This design was run with modified .lib files in place of the original ASAP7 PDK's. Gate delays, capacitances and power were changed (see the excerpt below), so these are not the results of the original ASAP7. The PDK's .lef, .gds and wire RC files are unchanged.

File: src/rtl/isqrt_iter.sv
// isqrt_iter: restoring digit-by-digit integer square root, one root bit per clock.
// Define ISQRT_ROUND_EN for a round-to-nearest (saturating) root; default is floor.
module isqrt_iter #(
  parameter int WIDTH = 34
) (
  input  logic               clk,
  input  logic               rst_n,
  input  logic               in_valid,
  output logic               in_ready,
  input  logic [WIDTH-1:0]   radicand,
  output logic               out_valid,
  input  logic               out_ready,
  output logic [WIDTH/2-1:0] root,
  output logic [WIDTH/2:0]   rem
);

  localparam int H  = WIDTH / 2;
  localparam int CW = $clog2(H + 1);

  if ((WIDTH % 2) != 0 || WIDTH < 4) begin : g_bad_width
    $error("isqrt_iter: WIDTH must be even and >= 4");
  end

  typedef enum logic [1:0] {
    IDLE,
    BUSY,
    DONE
  } state_t;

  state_t         state, state_d;
  logic [WIDTH-1:0] x;
  logic [H+1:0]   r;
  logic [H-1:0]   q;
  logic [CW-1:0]  cnt;
  logic [H-1:0]   root_q;
  logic [H:0]     rem_q;

  logic [H+1:0]   r_sh;
  logic [H+2:0]   t;
  logic [H+1:0]   r_nx;
  logic [H-1:0]   q_nx;
  logic [H-1:0]   root_fin;
  logic           last;

  // One restoring step: bring down two radicand bits, trial-subtract 4q+1.
  assign r_sh = {r[H-1:0], x[WIDTH-1 -: 2]};
  assign t    = {1'b0, r_sh} - {1'b0, q, 2'b01};
  assign r_nx = t[H+2] ? r_sh : t[H+1:0];
  assign q_nx = {q[H-2:0], ~t[H+2]};
  assign last = (cnt == CW'(1));

`ifdef ISQRT_ROUND_EN
  logic round_up;
  // Round up when the remainder exceeds the floor root, saturating at all-ones.
  assign round_up = (r_nx > {2'b00, q_nx}) && !(&q_nx);
  assign root_fin = round_up ? q_nx + 1'b1 : q_nx;
`else
  assign root_fin = q_nx;
`endif

  assign in_ready  = rst_n && (state == IDLE);
  assign out_valid = (state == DONE);
  assign root      = root_q;
  assign rem       = rem_q;

  // State register.
  always_ff @(posedge clk or negedge rst_n) begin
    if (!rst_n) state <= IDLE;
    else        state <= state_d;
  end

  // Next-state decode: accept, iterate H times, hold result until taken.
  always_comb begin
    state_d = state;
    unique case (state)
      IDLE:    if (in_valid)  state_d = BUSY;
      BUSY:    if (last)      state_d = DONE;
      DONE:    if (out_ready) state_d = IDLE;
      default: state_d = IDLE;
    endcase
  end

  // Datapath: load on accept, shift/iterate in BUSY, register result on last step.
  always_ff @(posedge clk or negedge rst_n) begin
    if (!rst_n) begin
      x      <= '0;
      r      <= '0;
      q      <= '0;
      cnt    <= '0;
      root_q <= '0;
      rem_q  <= '0;
    end else if (state == IDLE && in_valid) begin
      x   <= radicand;
      r   <= '0;
      q   <= '0;
      cnt <= CW'(H);
    end else if (state == BUSY) begin
      x   <= {x[WIDTH-3:0], 2'b00};
      r   <= r_nx;
      q   <= q_nx;
      cnt <= cnt - 1'b1;
      if (last) begin
        root_q <= root_fin;
        rem_q  <= r_nx[H:0];
      end
    end
  end

endmodule

File: config.mk
export PLATFORM = asap7
export DESIGN_NAME = isqrt_iter
export DESIGN_NICKNAME = d
export VERILOG_FILES = /design/src/rtl/isqrt_iter.sv
export SDC_FILE = /design/constraint.sdc
export NUM_CORES = 1
export LEC_CHECK = 0
export ABC_AREA = 0
export BUFFER_PORTS_ARGS = -buffer_cell BUFx2_ASAP7_75t_R
export CAP_MARGIN = 20
export CORE_ASPECT_RATIO = 1.2
export CORE_UTILIZATION = 39
export CORNER = TC
export DETAILED_ROUTE_END_ITERATION = 12
export GPL_TIMING_DRIVEN = 0
export HOLD_SLACK_MARGIN = 6.0
export PLACE_DENSITY_LB_ADDON = 0.3
export SKIP_LAST_GASP = 1
export SYNTH_ARGS = -nofsm -noshare
export SYNTH_HDL_FRONTEND = slang
export SYNTH_SLANG_ARGS = --single-unit
export TC_NLDM_LIB_FILES = /design/modified/asap7sc7p5t_AO_RVT_TT_nldm_211120.lib /design/modified/asap7sc7p5t_INVBUF_RVT_TT_nldm_220122.lib /design/modified/asap7sc7p5t_OA_RVT_TT_nldm_211120.lib /design/modified/asap7sc7p5t_SIMPLE_RVT_TT_nldm_211120.lib /design/modified/asap7sc7p5t_SEQ_RVT_TT_nldm_220123.lib
export TNS_END_PERCENT = 10
File: constraint.sdc
# times in ps, capacitances in fF
create_clock -name clk -period 716 [get_ports clk]
set_input_delay 71.6 -clock clk [delete_from_list [all_inputs] [get_ports clk]]
set_output_delay 71.6 -clock clk [all_outputs]
set_load 0.5 [all_outputs]
File: asap7_excerpts/config.mk
# From asap7/config.mk (excerpt)
# The design's config.mk overrides what is set with ?=.
export DONT_USE_CELLS          = *x1p*_ASAP7* *xp*_ASAP7*
export DONT_USE_CELLS          += SDF* ICG*
export MIN_ROUTING_LAYER       ?= M2
export MIN_CLK_ROUTING_LAYER   ?= M4
export MAX_ROUTING_LAYER       ?= M7
File: asap7_excerpts/tech.lef
# From asap7/lef/asap7_tech_1x_201209.lef (excerpt)
LAYER M1
  TYPE ROUTING ;
  DIRECTION VERTICAL ;
  PITCH 0.036 ;
  WIDTH 0.018 ;
END M1
LAYER M2
  TYPE ROUTING ;
  DIRECTION HORIZONTAL ;
  WIDTH 0.018 ;
  PITCH 0.045 0.036 ;
END M2
LAYER M3
  TYPE ROUTING ;
  DIRECTION VERTICAL ;
  PITCH 0.036 ;
  WIDTH 0.018 ;
END M3
LAYER M4
  TYPE ROUTING ;
  DIRECTION HORIZONTAL ;
  PITCH 0.048 ;
  WIDTH 0.024 ;
END M4
LAYER M5
  TYPE ROUTING ;
  DIRECTION VERTICAL ;
  PITCH 0.048 ;
  WIDTH 0.024 ;
END M5
LAYER M6
  TYPE ROUTING ;
  DIRECTION HORIZONTAL ;
  PITCH 0.064 ;
  WIDTH 0.032 ;
END M6
LAYER M7
  TYPE ROUTING ;
  DIRECTION VERTICAL ;
  PITCH 0.064 ;
  WIDTH 0.032 ;
  TYPE ROUTING ;
  DIRECTION VERTICAL ;
END M7
# From asap7/lef/asap7sc7p5t_28_R_1x_220121a.lef (excerpt)
SITE asap7sc7p5t
  CLASS CORE ;
  SIZE 0.054 BY 0.270 ;
END asap7sc7p5t
File: asap7_excerpts/setRC.tcl
# From asap7/setRC.tcl (excerpt)
# Resistance in kohm and capacitance in fF, per um of wire. Final timing uses extracted values instead.
set_layer_rc -layer M2 -resistance 4.62311E-02 -capacitance 1.84542E-01
set_layer_rc -layer M3 -resistance 3.63251E-02 -capacitance 1.53955E-01
set_layer_rc -layer M4 -resistance 2.03083E-02 -capacitance 1.89434E-01
set_layer_rc -layer M5 -resistance 1.93005E-02 -capacitance 1.71593E-01
set_layer_rc -layer M6 -resistance 1.18619E-02 -capacitance 1.76146E-01
set_layer_rc -layer M7 -resistance 1.25311E-02 -capacitance 1.47030E-01
set_wire_rc -signal -resistance 3.23151E-02 -capacitance 1.73323E-01
set_wire_rc -clock -resistance 5.13971E-02 -capacitance 1.44549E-01
File: asap7_excerpts/modified/cells.lib
/* Modified .lib (not the original ASAP7 values) */
/* Excerpt of the modified library that the flow read. It holds, for a selection of cell families,
   the type with the most total area after synthesis of run 1. Some cells of the worst setup path
   after synthesis of run 1 are included. Delay tables are given for some arcs of that path, cut to
   the rows and columns near its slews and loads. Where several tables fit an arc's edges, the
   slowest sets its delay; tables that set no delay on this path are left out. Further tables are
   examples, with their first few index points only. Units and nominal conditions, the same in each
   file, are given once. Other cells, attributes and tables are omitted. */
/* /design/modified/asap7sc7p5t_AO_RVT_TT_nldm_211120.lib (modified) */
library (asap7sc7p5t_AO_RVT_TT_nldm_211120) {
  delay_model : table_lookup;
  capacitive_load_unit (1,ff);
  leakage_power_unit : "1pW";
  time_unit : "1ps";
  voltage_unit : "1V";
  nom_voltage : 0.7;
  lu_table_template (delay_template_7x7_x1) {
    variable_1 : input_net_transition;
    variable_2 : total_output_net_capacitance;
  }
  power_lut_template (power_template_7x7_x1) {
    variable_1 : input_transition_time;
    variable_2 : total_output_net_capacitance;
  }
  cell (AO211x2_ASAP7_75t_R) {
    area : 0.23328;
    pin (Y) {
      direction : output;
      function : "(A1 * A2) + (B) + (C)";
      timing () {
        related_pin : "A1";
        timing_sense : positive_unate;
        timing_type : combinational;
        cell_rise (delay_template_7x7_x1) {
          index_1 ("20, 40, 80");
          index_2 ("1.44, 2.88, 5.76");
          values ( \
            "17.9906, 20.216, 23.9939", \
            "21.6755, 23.882, 27.664", \
            "27.2905, 29.554, 33.3826" \
          );
        }
      }
    }
    pin (A1) {
      direction : input;
      capacitance : 0.823233;
    }
    pin (A2) {
      direction : input;
      capacitance : 0.775675;
    }
    pin (B) {
      direction : input;
      capacitance : 0.746322;
    }
    pin (C) {
      direction : input;
      capacitance : 0.782481;
    }
  }
  cell (AO21x1_ASAP7_75t_R) {
    area : 0.08748;
    leakage_power () {
      value : 122.546;
    }
    pin (Y) {
      direction : output;
      function : "(A1 * A2) + (B)";
      internal_power () {
        related_pin : "B";
        when : "(!A1 * !A2)";
        rise_power (power_template_7x7_x1) {
          index_1 ("5, 10");
          index_2 ("0.72, 1.44");
          values ( \
            "0.129372, 0.134561", \
            "0.124047, 0.128943" \
          );
        }
      }
    }
    pin (A1) {
      direction : input;
      capacitance : 0.505983;
    }
    pin (A2) {
      direction : input;
      capacitance : 0.518718;
    }
    pin (B) {
      direction : input;
      capacitance : 0.519371;
    }
  }
}
/* /design/modified/asap7sc7p5t_INVBUF_RVT_TT_nldm_220122.lib (modified) */
library (asap7sc7p5t_INVBUF_RVT_TT_nldm_211120) {
  lu_table_template (delay_template_7x7_x1) {
    variable_1 : input_net_transition;
    variable_2 : total_output_net_capacitance;
  }
  power_lut_template (power_template_7x7_x1) {
    variable_1 : input_transition_time;
    variable_2 : total_output_net_capacitance;
  }
  cell (BUFx2_ASAP7_75t_R) {
    area : 0.0729;
    leakage_power () {
      value : 95.4982;
    }
    pin (Y) {
      direction : output;
      function : "A";
      timing () {
        related_pin : "A";
        timing_sense : positive_unate;
        timing_type : combinational;
        cell_rise (delay_template_7x7_x1) {
          index_1 ("5, 10");
          index_2 ("1.44, 2.88");
          values ( \
            "11.4832, 13.7314", \
            "12.6886, 14.8896" \
          );
        }
      }
    }
    pin (A) {
      direction : input;
      capacitance : 0.443452;
    }
  }
  cell (INVx1_ASAP7_75t_R) {
    area : 0.04374;
    leakage_power () {
      value : 38.8807;
    }
    pin (Y) {
      direction : output;
      function : "!A";
      timing () {
        related_pin : "A";
        timing_sense : negative_unate;
        timing_type : combinational;
        cell_rise (delay_template_7x7_x1) {
          index_1 ("5, 10");
          index_2 ("0.72, 1.44, 2.88");
          values ( \
            "4.28243, 6.10158, 9.65681", \
            "5.3936, 7.20186, 10.734" \
          );
        }
      }
      internal_power () {
        related_pin : "A";
        rise_power (power_template_7x7_x1) {
          index_1 ("5, 10");
          index_2 ("0.72, 1.44");
          values ( \
            "0.149538, 0.153451", \
            "0.142972, 0.146663" \
          );
        }
      }
    }
    pin (A) {
      direction : input;
      capacitance : 0.626127;
    }
  }
}
/* /design/modified/asap7sc7p5t_OA_RVT_TT_nldm_211120.lib (modified) */
library (asap7sc7p5t_OA_RVT_TT_nldm_211120) {
  lu_table_template (delay_template_7x7_x1) {
    variable_1 : input_net_transition;
    variable_2 : total_output_net_capacitance;
  }
  cell (OAI21x1_ASAP7_75t_R) {
    area : 0.11664;
    leakage_power () {
      value : 140.085;
    }
    pin (Y) {
      direction : output;
      function : "(!A1 * !A2) + (!B)";
    }
    pin (A1) {
      direction : input;
      capacitance : 1.04566;
    }
    pin (A2) {
      direction : input;
      capacitance : 0.895347;
    }
    pin (B) {
      direction : input;
      capacitance : 1.17565;
    }
  }
  cell (OAI22x1_ASAP7_75t_R) {
    area : 0.1458;
    pin (Y) {
      direction : output;
      function : "(!A1 * !A2) + (!B1 * !B2)";
      timing () {
        related_pin : "B1";
        timing_sense : negative_unate;
        timing_type : combinational;
        when : "(A1 * A2 * !B2)";
        cell_rise (delay_template_7x7_x1) {
          index_1 ("10, 20");
          index_2 ("0.72, 1.44");
          values ( \
            "10.6631, 12.911", \
            "12.6966, 14.9965" \
          );
        }
      }
    }
    pin (A1) {
      direction : input;
      capacitance : 1.00605;
    }
    pin (A2) {
      direction : input;
      capacitance : 1.13571;
    }
    pin (B1) {
      direction : input;
      capacitance : 0.920023;
    }
    pin (B2) {
      direction : input;
      capacitance : 1.05448;
    }
  }
}
/* /design/modified/asap7sc7p5t_SIMPLE_RVT_TT_nldm_211120.lib (modified) */
library (asap7sc7p5t_SIMPLE_RVT_TT_nldm_211120) {
  lu_table_template (delay_template_7x7_x1) {
    variable_1 : input_net_transition;
    variable_2 : total_output_net_capacitance;
  }
  cell (AND2x2_ASAP7_75t_R) {
    area : 0.08748;
    leakage_power () {
      value : 122.825;
    }
    pin (Y) {
      direction : output;
      function : "(A * B)";
    }
    pin (A) {
      direction : input;
      capacitance : 0.45916;
    }
    pin (B) {
      direction : input;
      capacitance : 0.500006;
    }
  }
  cell (AND3x1_ASAP7_75t_R) {
    area : 0.08748;
    pin (Y) {
      direction : output;
      function : "(A * B * C)";
      timing () {
        related_pin : "A";
        timing_sense : positive_unate;
        timing_type : combinational;
        cell_rise (delay_template_7x7_x1) {
          index_1 ("5, 10, 20");
          index_2 ("0.72, 1.44, 2.88");
          values ( \
            "21.6842, 25.4287, 31.8327", \
            "22.967, 26.7584, 33.0888", \
            "25.8044, 29.4869, 35.8796" \
          );
        }
      }
    }
    pin (A) {
      direction : input;
      capacitance : 0.560267;
    }
    pin (B) {
      direction : input;
      capacitance : 0.525364;
    }
    pin (C) {
      direction : input;
      capacitance : 0.524675;
    }
  }
  cell (FAx1_ASAP7_75t_R) {
    area : 0.20412;
    pin (CON) {
      direction : output;
      function : "(!A * !B) + (!A * !CI) + (!B * !CI)";
      timing () {
        related_pin : "CI";
        timing_sense : negative_unate;
        timing_type : combinational;
        when : "(!A * B)";
        cell_rise (delay_template_7x7_x1) {
          index_1 ("10, 20, 40");
          index_2 ("1.44, 2.88, 5.76");
          values ( \
            "22.5135, 32.458, 52.325", \
            "25.215, 35.146, 54.9779", \
            "30.958, 40.8937, 60.6003" \
          );
        }
      }
    }
    pin (SN) {
      direction : output;
      function : "(A * B * !CI) + (A * !B * CI) + (!A * B * CI) + (!A * !B * !CI)";
    }
    pin (A) {
      direction : input;
      capacitance : 1.97312;
    }
    pin (B) {
      direction : input;
      capacitance : 2.15645;
    }
    pin (CI) {
      direction : input;
      capacitance : 1.61402;
    }
  }
  cell (MAJx2_ASAP7_75t_R) {
    area : 0.13122;
    leakage_power () {
      value : 220.238;
    }
    pin (Y) {
      direction : output;
      function : "(A * B) + (A * C) + (B * C)";
    }
    pin (A) {
      direction : input;
      capacitance : 0.645427;
    }
    pin (B) {
      direction : input;
      capacitance : 1.21793;
    }
    pin (C) {
      direction : input;
      capacitance : 1.03573;
    }
  }
  cell (NAND2x1_ASAP7_75t_R) {
    area : 0.08748;
    leakage_power () {
      value : 72.076;
    }
    pin (Y) {
      direction : output;
      function : "(!A) + (!B)";
      timing () {
        related_pin : "A";
        timing_sense : negative_unate;
        timing_type : combinational;
        cell_rise (delay_template_7x7_x1) {
          index_1 ("5, 10, 20");
          index_2 ("0.72, 1.44, 2.88");
          values ( \
            "7.05643, 9.07208, 13.0035", \
            "8.2229, 10.3047, 14.223", \
            "10.7105, 12.7531, 16.7199" \
          );
        }
      }
    }
    pin (A) {
      direction : input;
      capacitance : 0.901067;
    }
    pin (B) {
      direction : input;
      capacitance : 0.901201;
    }
  }
  cell (NOR2x1_ASAP7_75t_R) {
    area : 0.08748;
    leakage_power () {
      value : 50.8789;
    }
    pin (Y) {
      direction : output;
      function : "(!A * !B)";
      timing () {
        related_pin : "A";
        timing_sense : negative_unate;
        timing_type : combinational;
        cell_rise (delay_template_7x7_x1) {
          index_1 ("5, 10, 20");
          index_2 ("0.72, 1.44");
          values ( \
            "7.02708, 9.15136", \
            "8.16553, 10.3066", \
            "9.97305, 12.3555" \
          );
        }
      }
    }
    pin (A) {
      direction : input;
      capacitance : 1.11151;
    }
    pin (B) {
      direction : input;
      capacitance : 1.12907;
    }
  }
  cell (OR3x1_ASAP7_75t_R) {
    area : 0.08748;
    leakage_power () {
      value : 82.9807;
    }
    pin (Y) {
      direction : output;
      function : "(A) + (B) + (C)";
      timing () {
        related_pin : "A";
        timing_sense : positive_unate;
        timing_type : combinational;
        cell_rise (delay_template_7x7_x1) {
          index_1 ("5, 10, 20");
          index_2 ("0.72, 1.44, 2.88");
          values ( \
            "11.442, 14.0739, 19.0754", \
            "12.8831, 15.51, 20.5194", \
            "15.3556, 17.9889, 23.0038" \
          );
        }
      }
    }
    pin (A) {
      direction : input;
      capacitance : 0.680235;
    }
    pin (B) {
      direction : input;
      capacitance : 0.636021;
    }
    pin (C) {
      direction : input;
      capacitance : 0.63635;
    }
  }
  cell (TIEHIx1_ASAP7_75t_R) {
    area : 0.04374;
    leakage_power () {
      value : 0.94698;
    }
    pin (H) {
      direction : output;
      function : "1";
    }
  }
  cell (XNOR2x2_ASAP7_75t_R) {
    area : 0.16038;
    leakage_power () {
      value : 250.729;
    }
    pin (Y) {
      direction : output;
      function : "(A * B) + (!A * !B)";
      timing () {
        related_pin : "B";
        timing_sense : negative_unate;
        timing_type : combinational;
        when : "!A";
        cell_fall (delay_template_7x7_x1) {
          index_1 ("10, 20");
          index_2 ("1.44, 2.88");
          values ( \
            "30.9834, 34.1332", \
            "33.2672, 36.4382" \
          );
        }
      }
    }
    pin (A) {
      direction : input;
      capacitance : 0.797577;
    }
    pin (B) {
      direction : input;
      capacitance : 0.771085;
    }
  }
}
/* /design/modified/asap7sc7p5t_SEQ_RVT_TT_nldm_220123.lib (modified) */
library (asap7sc7p5t_SEQ_RVT_TT_nldm_220123) {
  lu_table_template (delay_template_7x7) {
    variable_1 : input_net_transition;
    variable_2 : total_output_net_capacitance;
  }
  power_lut_template (passive_power_template_7x1) {
    variable_1 : input_transition_time;
  }
  cell (DFFASRHQNx1_ASAP7_75t_R) {
    area : 0.37908;
    leakage_power () {
      value : 274.127;
    }
    pin (QN) {
      direction : output;
      function : "IQN";
      timing () {
        related_pin : "CLK";
        timing_sense : non_unate;
        timing_type : rising_edge;
        cell_fall (delay_template_7x7) {
          index_1 ("5, 10");
          index_2 ("2.88, 5.76");
          values ( \
            "61.1667, 73.3872", \
            "62.7403, 74.9608" \
          );
        }
      }
    }
    pin (CLK) {
      direction : input;
      capacitance : 0.41198;
      internal_power () {
        when : "(!D * !RESETN * !SETN * !QN)";
        rise_power (passive_power_template_7x1) {
          index_1 ("5, 10");
          values ( \
            "0.253663, 0.250903" \
          );
        }
      }
    }
    pin (D) {
      direction : input;
      capacitance : 0.499894;
    }
    pin (RESETN) {
      direction : input;
      capacitance : 0.658413;
    }
    pin (SETN) {
      direction : input;
      capacitance : 0.960711;
    }
    ff (IQN,IQNN) {
      clear : "!SETN";
      clocked_on : "CLK";
      next_state : "!D";
      preset : "!RESETN";
    }
  }
}
The following results are with the modified .lib, not the original.
# Cells and area after synthesis of run 1, for the excerpt's cell types
# synth_cell_usage
cell_type	n	total_area_um2
DFFASRHQNx1	110	41.699
AO21x1	66	5.774
INVx1	102	4.461
XNOR2x2	25	4.010
OAI21x1	29	3.383
AND2x2	37	3.237
BUFx2	44	3.208
OR3x1	28	2.449
NAND2x1	19	1.662
AND3x1	17	1.487
AO211x2	4	0.933
OAI22x1	6	0.875
MAJx2	6	0.787
NOR2x1	8	0.700
FAx1	1	0.204
TIEHIx1	1	0.044
other types (23)	137	17.000
all cells	640	91.912

# Slew, load and delay along the worst setup path after synthesis of run 1
# No wires, ideal clock.
# synth_launch
path_type	flip-flop to flip-flop
launch_clk_at_ps	0.0
# synth_arcs
cell_type	pins	edges	in_slew_ps	fanout	load_cap_fF	arc_delay_ps	out_arrival_ps
DFFASRHQNx1	CLK->QN	rise->fall	0.0	4	2.97	60.0	60.0
AND2x2	B->Y	fall->fall	35.2	2	2.65	31.6	91.6
FAx1	CI->CON	fall->rise	14.3	2	1.83	26.4	118.0
MAJx2	C->Y	rise->rise	48.0	1	1.04	27.3	145.3
MAJx2	C->Y	rise->rise	9.9	3	1.64	21.6	166.9
AO21x1	A1->Y	rise->rise	11.8	7	4.41	19.2	186.1
AO211x2	A1->Y	rise->rise	24.0	7	5.54	24.5	210.6
AND3x1	A->Y	rise->rise	17.4	1	0.77	25.3	235.9
XNOR2x2	B->Y	rise->fall	13.4	2	1.93	32.8	268.7
OAI22x1	B1->Y	fall->rise	11.9	1	0.50	10.4	279.1
# synth_capture
arrival_ps	279.1
required_time_ps	693.1
slack_ps	414.0

The following results are with the modified .lib, not the original.
==> run metrics, run 1 <==
largest net degree at the start of global routing between 40 and 50; Pwr Total 1.476 mW; R2R depth 10; Final Max Slew Viols 0; Synth Flop Type DFFASRHQNx1; crit path to r[12]$_DFFE_PN0P_; fin nets between 800 and 900; vias 6,572; Routability Congestion 0.5577; first-pass GRT wire length 3230 um; CP Class reg -> reg; Worst EP required 743 ps; num rows around 60; Worst EP arrival 358 ps; Clock power frac about 8.2%; hold_buf cts 0; sequential group share of total power between 20% and 30%; relative slew slack 68.69%; H-tree depth 3; commonest non-fill, non-tap cells in the layout BUFx2 (118), DFFASRHQNx1 (110), TIEHIx1 (110); FF-to-FF setup slack 385 ps; number of global-route vias before repair 6,039; Seq cells post-synth 110; Synth top area share between 40 and 50%; crit-path max FO 10; post-synthesis sequential area ratio 45.37%; die area ~300 sq um; syn avg cell area 0.1436 sq um; most common cell after layout, fill and taps aside BUFx2; Final setup violation count 0; routed wl M3 1039 um; Max Cap Viol 0; Tcrit/Tclk final 46.17%; Fill cells 1,215; Reg-to-Reg Start x[32]$_DFFE_PN0P_; Mapped Cells 640; CTS sink cnt 110; synth top area cells DFFASRHQNx1 (45%), AO21x1 (6.3%), INVx1 (4.9%); M4 Wirelength roughly 180 um; Synth cell types 39; Clock Path Buffers 2; Hold Crit Class in -> async; setup tns final 0 ps; GRT Util Overall 8.283%; Post-Route WL 2045 um; die span in y 18.82 um; Routed Antenna Nets 0; core area 230.3 sq um; CTS tree done; Worst Tran Pin Value 100.2 ps; Fin. Hold Viols 0; worst r2r dst r[12]$_DFFE_PN0P_; crit path from x[32]$_DFFE_PN0P_; Clock Root Buffer BUFx4; WL/cell roughly 2.1 um; global route total overflow 0; DR iter-0 viols 142; crit path launch type register; Ports 75; Crit. End Element register; setup bufs post-CTS 0; share of cells above drive strength 1 31.27%; yosys warns 1; clock-pin slew on the worst setup and hold paths 21 ps; status completed; Buffers on Ports 74; pwr/cell area 13,510 nW/um^2; fin crit period 330.6 ps; synthesis-to-finish area growth 18.81%; iteration count of the initial detailed-routing pass 4; WL M2 773 um; Die W 16.01 um; starting density of the core 39.90%; PostCTS Resize Cnt 0; total net switching power 539.7 uW; RSZ-0062 raised after global routing false; Skew-Pair Late Insertion Delay approximately 45 ps; Leakage 62.72 nW; clock skew 4.584 ps; Mapped Area approximately 90 sq um; DPL Wire Length 1527 um; combinational power share approximately 69%; async set or reset register ratio after synthesis 100.0%; # DRC 0; drt via density 6.825; Peak VDD IR about 3.8 mV; FMAX roughly 3000 MHz; area leader, netlist DFFASRHQNx1; Antenna Cells 0; Cell Int Power 935.9 uW; sw frac 36.57%; CTS buffer count 9
-- power groups by stage --
stage          registers (mW)  clock network (mW)  logic (mW)
5_1_grt                 0.349               0.128        1.05
3_5_place_dp            0.349                   0        1.01
3_3_place_gp            0.348                   0        1.00
6_report                0.343               0.122        1.01
4_1_cts                 0.344               0.122        1.01
2_1_floorplan           0.341                   0       0.877
-- critical path: stages (launching register included) --
cell and delay [ps]:
DFFASRHQNx1 68, AND2x2 33, FAx1 29, MAJx2 28
MAJx2 23, AO21x1 23, AO211x2 28, NAND2x2 14
BUFx2 26, OA21x2 26, OAI21x1 10
-- logic make-up (layout without fill, tap and decap cells) --
group | count (synthesis) | in the layout | synth area share, %
AO/OA/AOI/OAI | 215 | 215 | 26.43
XOR/XNOR | 35 | 35 | 6.187
adder cells (fa/ha/maj) | 7 | 7 | 1.079
buffers and inverters | 152 | 244 | 9.010
flip-flops | 110 | 110 | 45.37
other | 1 | 110 | 0.04759
AND/OR/NAND/NOR | 120 | 120 | 11.88
-- state kept, by name, indices dropped and copies added, names as in the netlist --
signal  count
cnt         5
r          17
q          17
x          34
state       2
rem        18
root       17
-- worst min-delay path by stage --
stage,to,slack (ps),cells past startpoint
2_1_floorplan,rem[15]$_DFFE_PN0P_,45,1
3_3_place_gp,rem[15]$_DFFE_PN0P_,48,1
3_5_place_dp,rem[15]$_DFFE_PN0P_,48,1
4_1_cts,root[0]$_DFFE_PN0P_,32,1
5_1_grt,root[0]$_DFFE_PN0P_,30,1
6_report,root[0]$_DFFE_PN0P_,31,1
-- Yosys cell counts, types with 6 or more instances --
cell type	count
AO21x1	66
AO32x1	36
XNOR2x2	25
NAND2x1	19
DFFASRHQNx1	110
OA21x2	27
AO22x1	8
AOI21x1	18
AND2x2	37
OA211x2	6
NOR2x1	8
OAI21x1	29
MAJx2	6
AND3x1	17
OR3x1	28
INVx1	102
OAI22x1	6
BUFx2	44
-- metal layers --
| metal | vias to the layer above | share of wire, % | GRT usage (%) |
|---|---|---|---|
| M6 | 0 | 0 | 0 |
| M1 | 2433 | - | - |
| M4 | 57 | 8.8 | 2.172 |
| M5 | 0 | 2.5 | 2.145 |
| M7 | - | 0 | 0 |
| M2 | 3686 | 38 | 19.15 |
| M3 | 396 | 51 | 16.99 |
-- final cells by class --
| cell class | count | area, sq um | area share, % |
|---|---|---|---|
| multi-input combinational | 377 | 41.89 | 38.36 |
| sequential | 110 | 41.70 | 38.18 |
| timing repair buffer | 76 | 6.036 | 5.527 |
| tie | 110 | 4.811 | 4.406 |
| inverter | 102 | 4.461 | 4.085 |
| buffer | 50 | 3.820 | 3.498 |
| tap | 122 | 3.558 | 3.258 |
| clock buffer | 11 | 1.793 | 1.642 |
| clock inverter | 5 | 1.137 | 1.041 |
-- per-stage QoR --
| step | util [%] | std cells | setup slack [ps] | cell area [sq um] | hold slack [ps] |
|---|---|---|---|---|---|
| 2_1_floorplan | - | 749 | 414.0 | 96.68 | 45.29 |
| 3_3_place_gp | 45.86 | 945 | 371.8 | 105.6 | 47.65 |
| 3_5_place_dp | 46.14 | 947 | 389.9 | 106.3 | 47.89 |
| 4_1_cts | 47.41 | 963 | 388.9 | 109.2 | 31.74 |
| 5_1_grt | 47.41 | 963 | 376.3 | 109.2 | 29.58 |
| 6_report | 47.41 | 963 | 385.4 | 109.2 | 31.06 |
No activity file was read; power rests on OpenSTA's default activity.
==> run 2: changes to the inputs <==
clock period = 270 ps   (was 716 ps; I/O delays follow)
The following results are with the modified .lib, not the original.
==> run 2 against run 1 <==
- the flow now finishes with violations (setup timing)
- sequential cell count is the same
- setup slack lost 400 ps
- design area up 6.1%
- core utilization is 2.9 points higher
- clock skew is 0.88 ps lower
- worst hold slack got worse by 22 ps
- clock power grew 110%
- critical path type unchanged
- critical endpoint is now r[4]$_DFFE_PN0P_
- die area stayed put
- sequential share of layout area fell by 2.2 points
==> run metrics, run 2 (synthesis results as in run 1) <==
status finished with violations; failing checks setup timing; crit path launch type register; Final Max Slew Viols 0 (unchanged); DPL Wire Length 1513 um (-0.94%); Reg-to-Reg Start x[32]$_DFFE_PN0P_; clock skew 3.705 ps (-0.8795 ps); relative slew slack 75.53% (+6.8 points); Worst Tran Pin Value 78.29 ps (-21.91 ps); crit path to r[4]$_DFFE_PN0P_; area of the multi-input gates 41.96 sq um (+0.17%); share of cells above drive strength 1 38.42% (+7.1 points); Worst EP arrival 311 ps (-47 ps); CTS tree done; Top reg by flops x; CTS sink cnt 110 (unchanged); Peak VDD IR 9.242 mV (+140%); Register Area 41.70 sq um (unchanged); Buffers on Ports 74 (unchanged); Place WS -47.57 ps (-437.5 ps); starting density of the core 39.90% (unchanged); crit-path max FO 7 (-3); crit-path leading delay family adder cells; worst r2r dst r[4]$_DFFE_PN0P_; Fin. Hold Viols 0 (unchanged); Routed Antenna Nets 0 (unchanged); iteration count of the initial detailed-routing pass 5 (+1); die span in y 18.82 um (unchanged); Crit. End Element register; Ports 75 (unchanged); commonest non-fill, non-tap cells in the layout BUFx2 (191), DFFASRHQNx1 (110), TIEHIx1 (110); Clock Root Buffer BUFx4; Max Cap Viol 0 (unchanged); global route total overflow 0 (unchanged); Clock Path Buffers 2 (unchanged); most common cell after layout, fill and taps aside BUFx2; number of cells on the critical path 9 (-1); die area 301.3 sq um (unchanged); crit path from x[32]$_DFFE_PN0P_; Worst Path Buf+Inv 0 (-1); hold slack 9.042 ps (-22.02 ps); Worst path max stage delay 59 ps (-9 ps); Die W 16.01 um (unchanged); Routability Congestion 0.5533 (-0.79%); CP Class reg -> reg; WL/cell 2.024 um (-4.7%); Fill cells 1,260 (+3.7%); RSZ-0062 raised after global routing true; Post-Route WL 2143 um (+4.8%); DR iter-0 viols 142 (unchanged); FMAX 3518 MHz (+16%); largest net degree at the start of global routing 49 (unchanged); CP max-delay cell DFFASRHQNx1; Final setup violation count 28 (+28); core area 230.3 sq um (unchanged); FF-to-FF setup slack -14 ps (-400 ps); pwr/cell area 34,600 nW/um^2 (+160%); Hold Crit Class in -> reg; # DRC 0 (unchanged); max FFs per register 34 (unchanged); num rows 61 (unchanged); R2R depth 9 (-1); fin nets 971 (+11%); Tcrit/Tclk final 105.3% (+59 points); clock-pin slew on the worst setup and hold paths 22 ps (about the same); Leakage 67.62 nW (+7.8%); worst setup margin -14.28 ps (-399.7 ps); Antenna Cells 0 (unchanged); first-pass GRT wire length 3316 um (+2.7%); H-tree depth 3 (unchanged); GRT Util Overall 8.515% (+0.23 points); Skew-Pair Late Insertion Delay 44 ps (about the same); CTS buffer count 9 (unchanged); cells along the critical path AND2x4 > FAx1 > MAJx2 > MAJx2 > AO21x2 > AO211x2 > AND3x1 > XNOR2x2 > OAI22x1; fin crit period 284.3 ps (-46.28 ps); drt via density 6.694 (-1.9%); number of global-route vias before repair 6,226 (+3.1%); Worst EP required 297 ps (-446 ps); Crit path top cell by count MAJx2; synthesis-to-finish area growth 26.03%; vias 7,089 (+7.9%); setup tns final -180.8 ps (-180.8 ps)
-- run 2: cell count changes in the layout (fill, tap and decap cells not counted), moves of 2 or more --
cell | before | now
BUFx2 | 118 | 191
BUFx3 | 4 | 25
BUFx24 | 2 | 0
BUFx6f | 1 | 3
CKINVDCx5p33 | 3 | 1
INVx5 | 0 | 2
-- run 2: timing repair --
item / 4_1_cts / 5_1_grt
cloned: 1 / 0
setup endpoints to repair: 37 / 38
pin swaps: 9 / 4
hold buffers: 58 / 15
setup buffers: 18 / 4
hold endpoints to repair: 60 / 17
resized for setup: 3 / 0
-- run 2: routing by layer --
metal  vias up  wire length [um]  global-route usage [%]
M7           -                 0                       0
M6           0                 0                       0
M5           0                38                   1.681
M4          48               185                   1.992
M3         426              1122                   17.89
M2        3991               796                   19.86
M1        2624                 -                       -
-- run 2: worst reg2reg max path: stages, from the launching register on --
cell	delay [ps]
DFFASRHQNx1	59
AND2x4	27
FAx1	23
MAJx2	26
MAJx2	21
AO21x2	15
AO211x2	24
AND3x1	28
XNOR2x2	34
OAI22x1	11
-- run 2: worst min path at each step --
stage,from,to,depth (start not counted)
2_1_floorplan,rst_n,cnt[0]$_DFFE_PN0P_,0
3_3_place_gp,radicand[0],x[0]$_DFFE_PN0P_,2
3_5_place_dp,radicand[0],x[0]$_DFFE_PN0P_,2
4_1_cts,radicand[11],x[11]$_DFFE_PN0P_,4
5_1_grt,radicand[25],x[25]$_DFFE_PN0P_,4
6_report,radicand[25],x[25]$_DFFE_PN0P_,4
-- run 2: layout make-up --
| class | count | area share, % |
|---|---|---|
| tie cells | 110 | 4.154 |
| inverters | 102 | 3.851 |
| flip-flops and latches | 110 | 36.00 |
| plain buffers | 50 | 3.361 |
| multi-input cells | 377 | 36.22 |
| clock inverters | 7 | 0.9692 |
| repair buffers | 172 | 11.58 |
| well taps | 122 | 3.071 |
| clock buffers | 9 | 0.7930 |
-- run 2: stage by stage --
step | util (%) | cell area (sq um) | cells | total power [mW]
4_1_cts | 49.64 | 114.3 | 1040 | 3.982
3_5_place_dp | 46.17 | 106.3 | 947 | 3.608
2_1_floorplan | - | 96.75 | 749 | 3.232
6_report | 50.29 | 115.8 | 1059 | 4.008
5_1_grt | 50.29 | 115.8 | 1059 | 4.147
3_3_place_gp | 45.89 | 105.7 | 945 | 3.592
-- run 2: report_power, final --
part | internal, mW | switching [mW]
registers | 0.773 | 0.116
clock network | 0.0824 | 0.168
logic | 1.68 | 1.19
total | 2.54 | 1.47
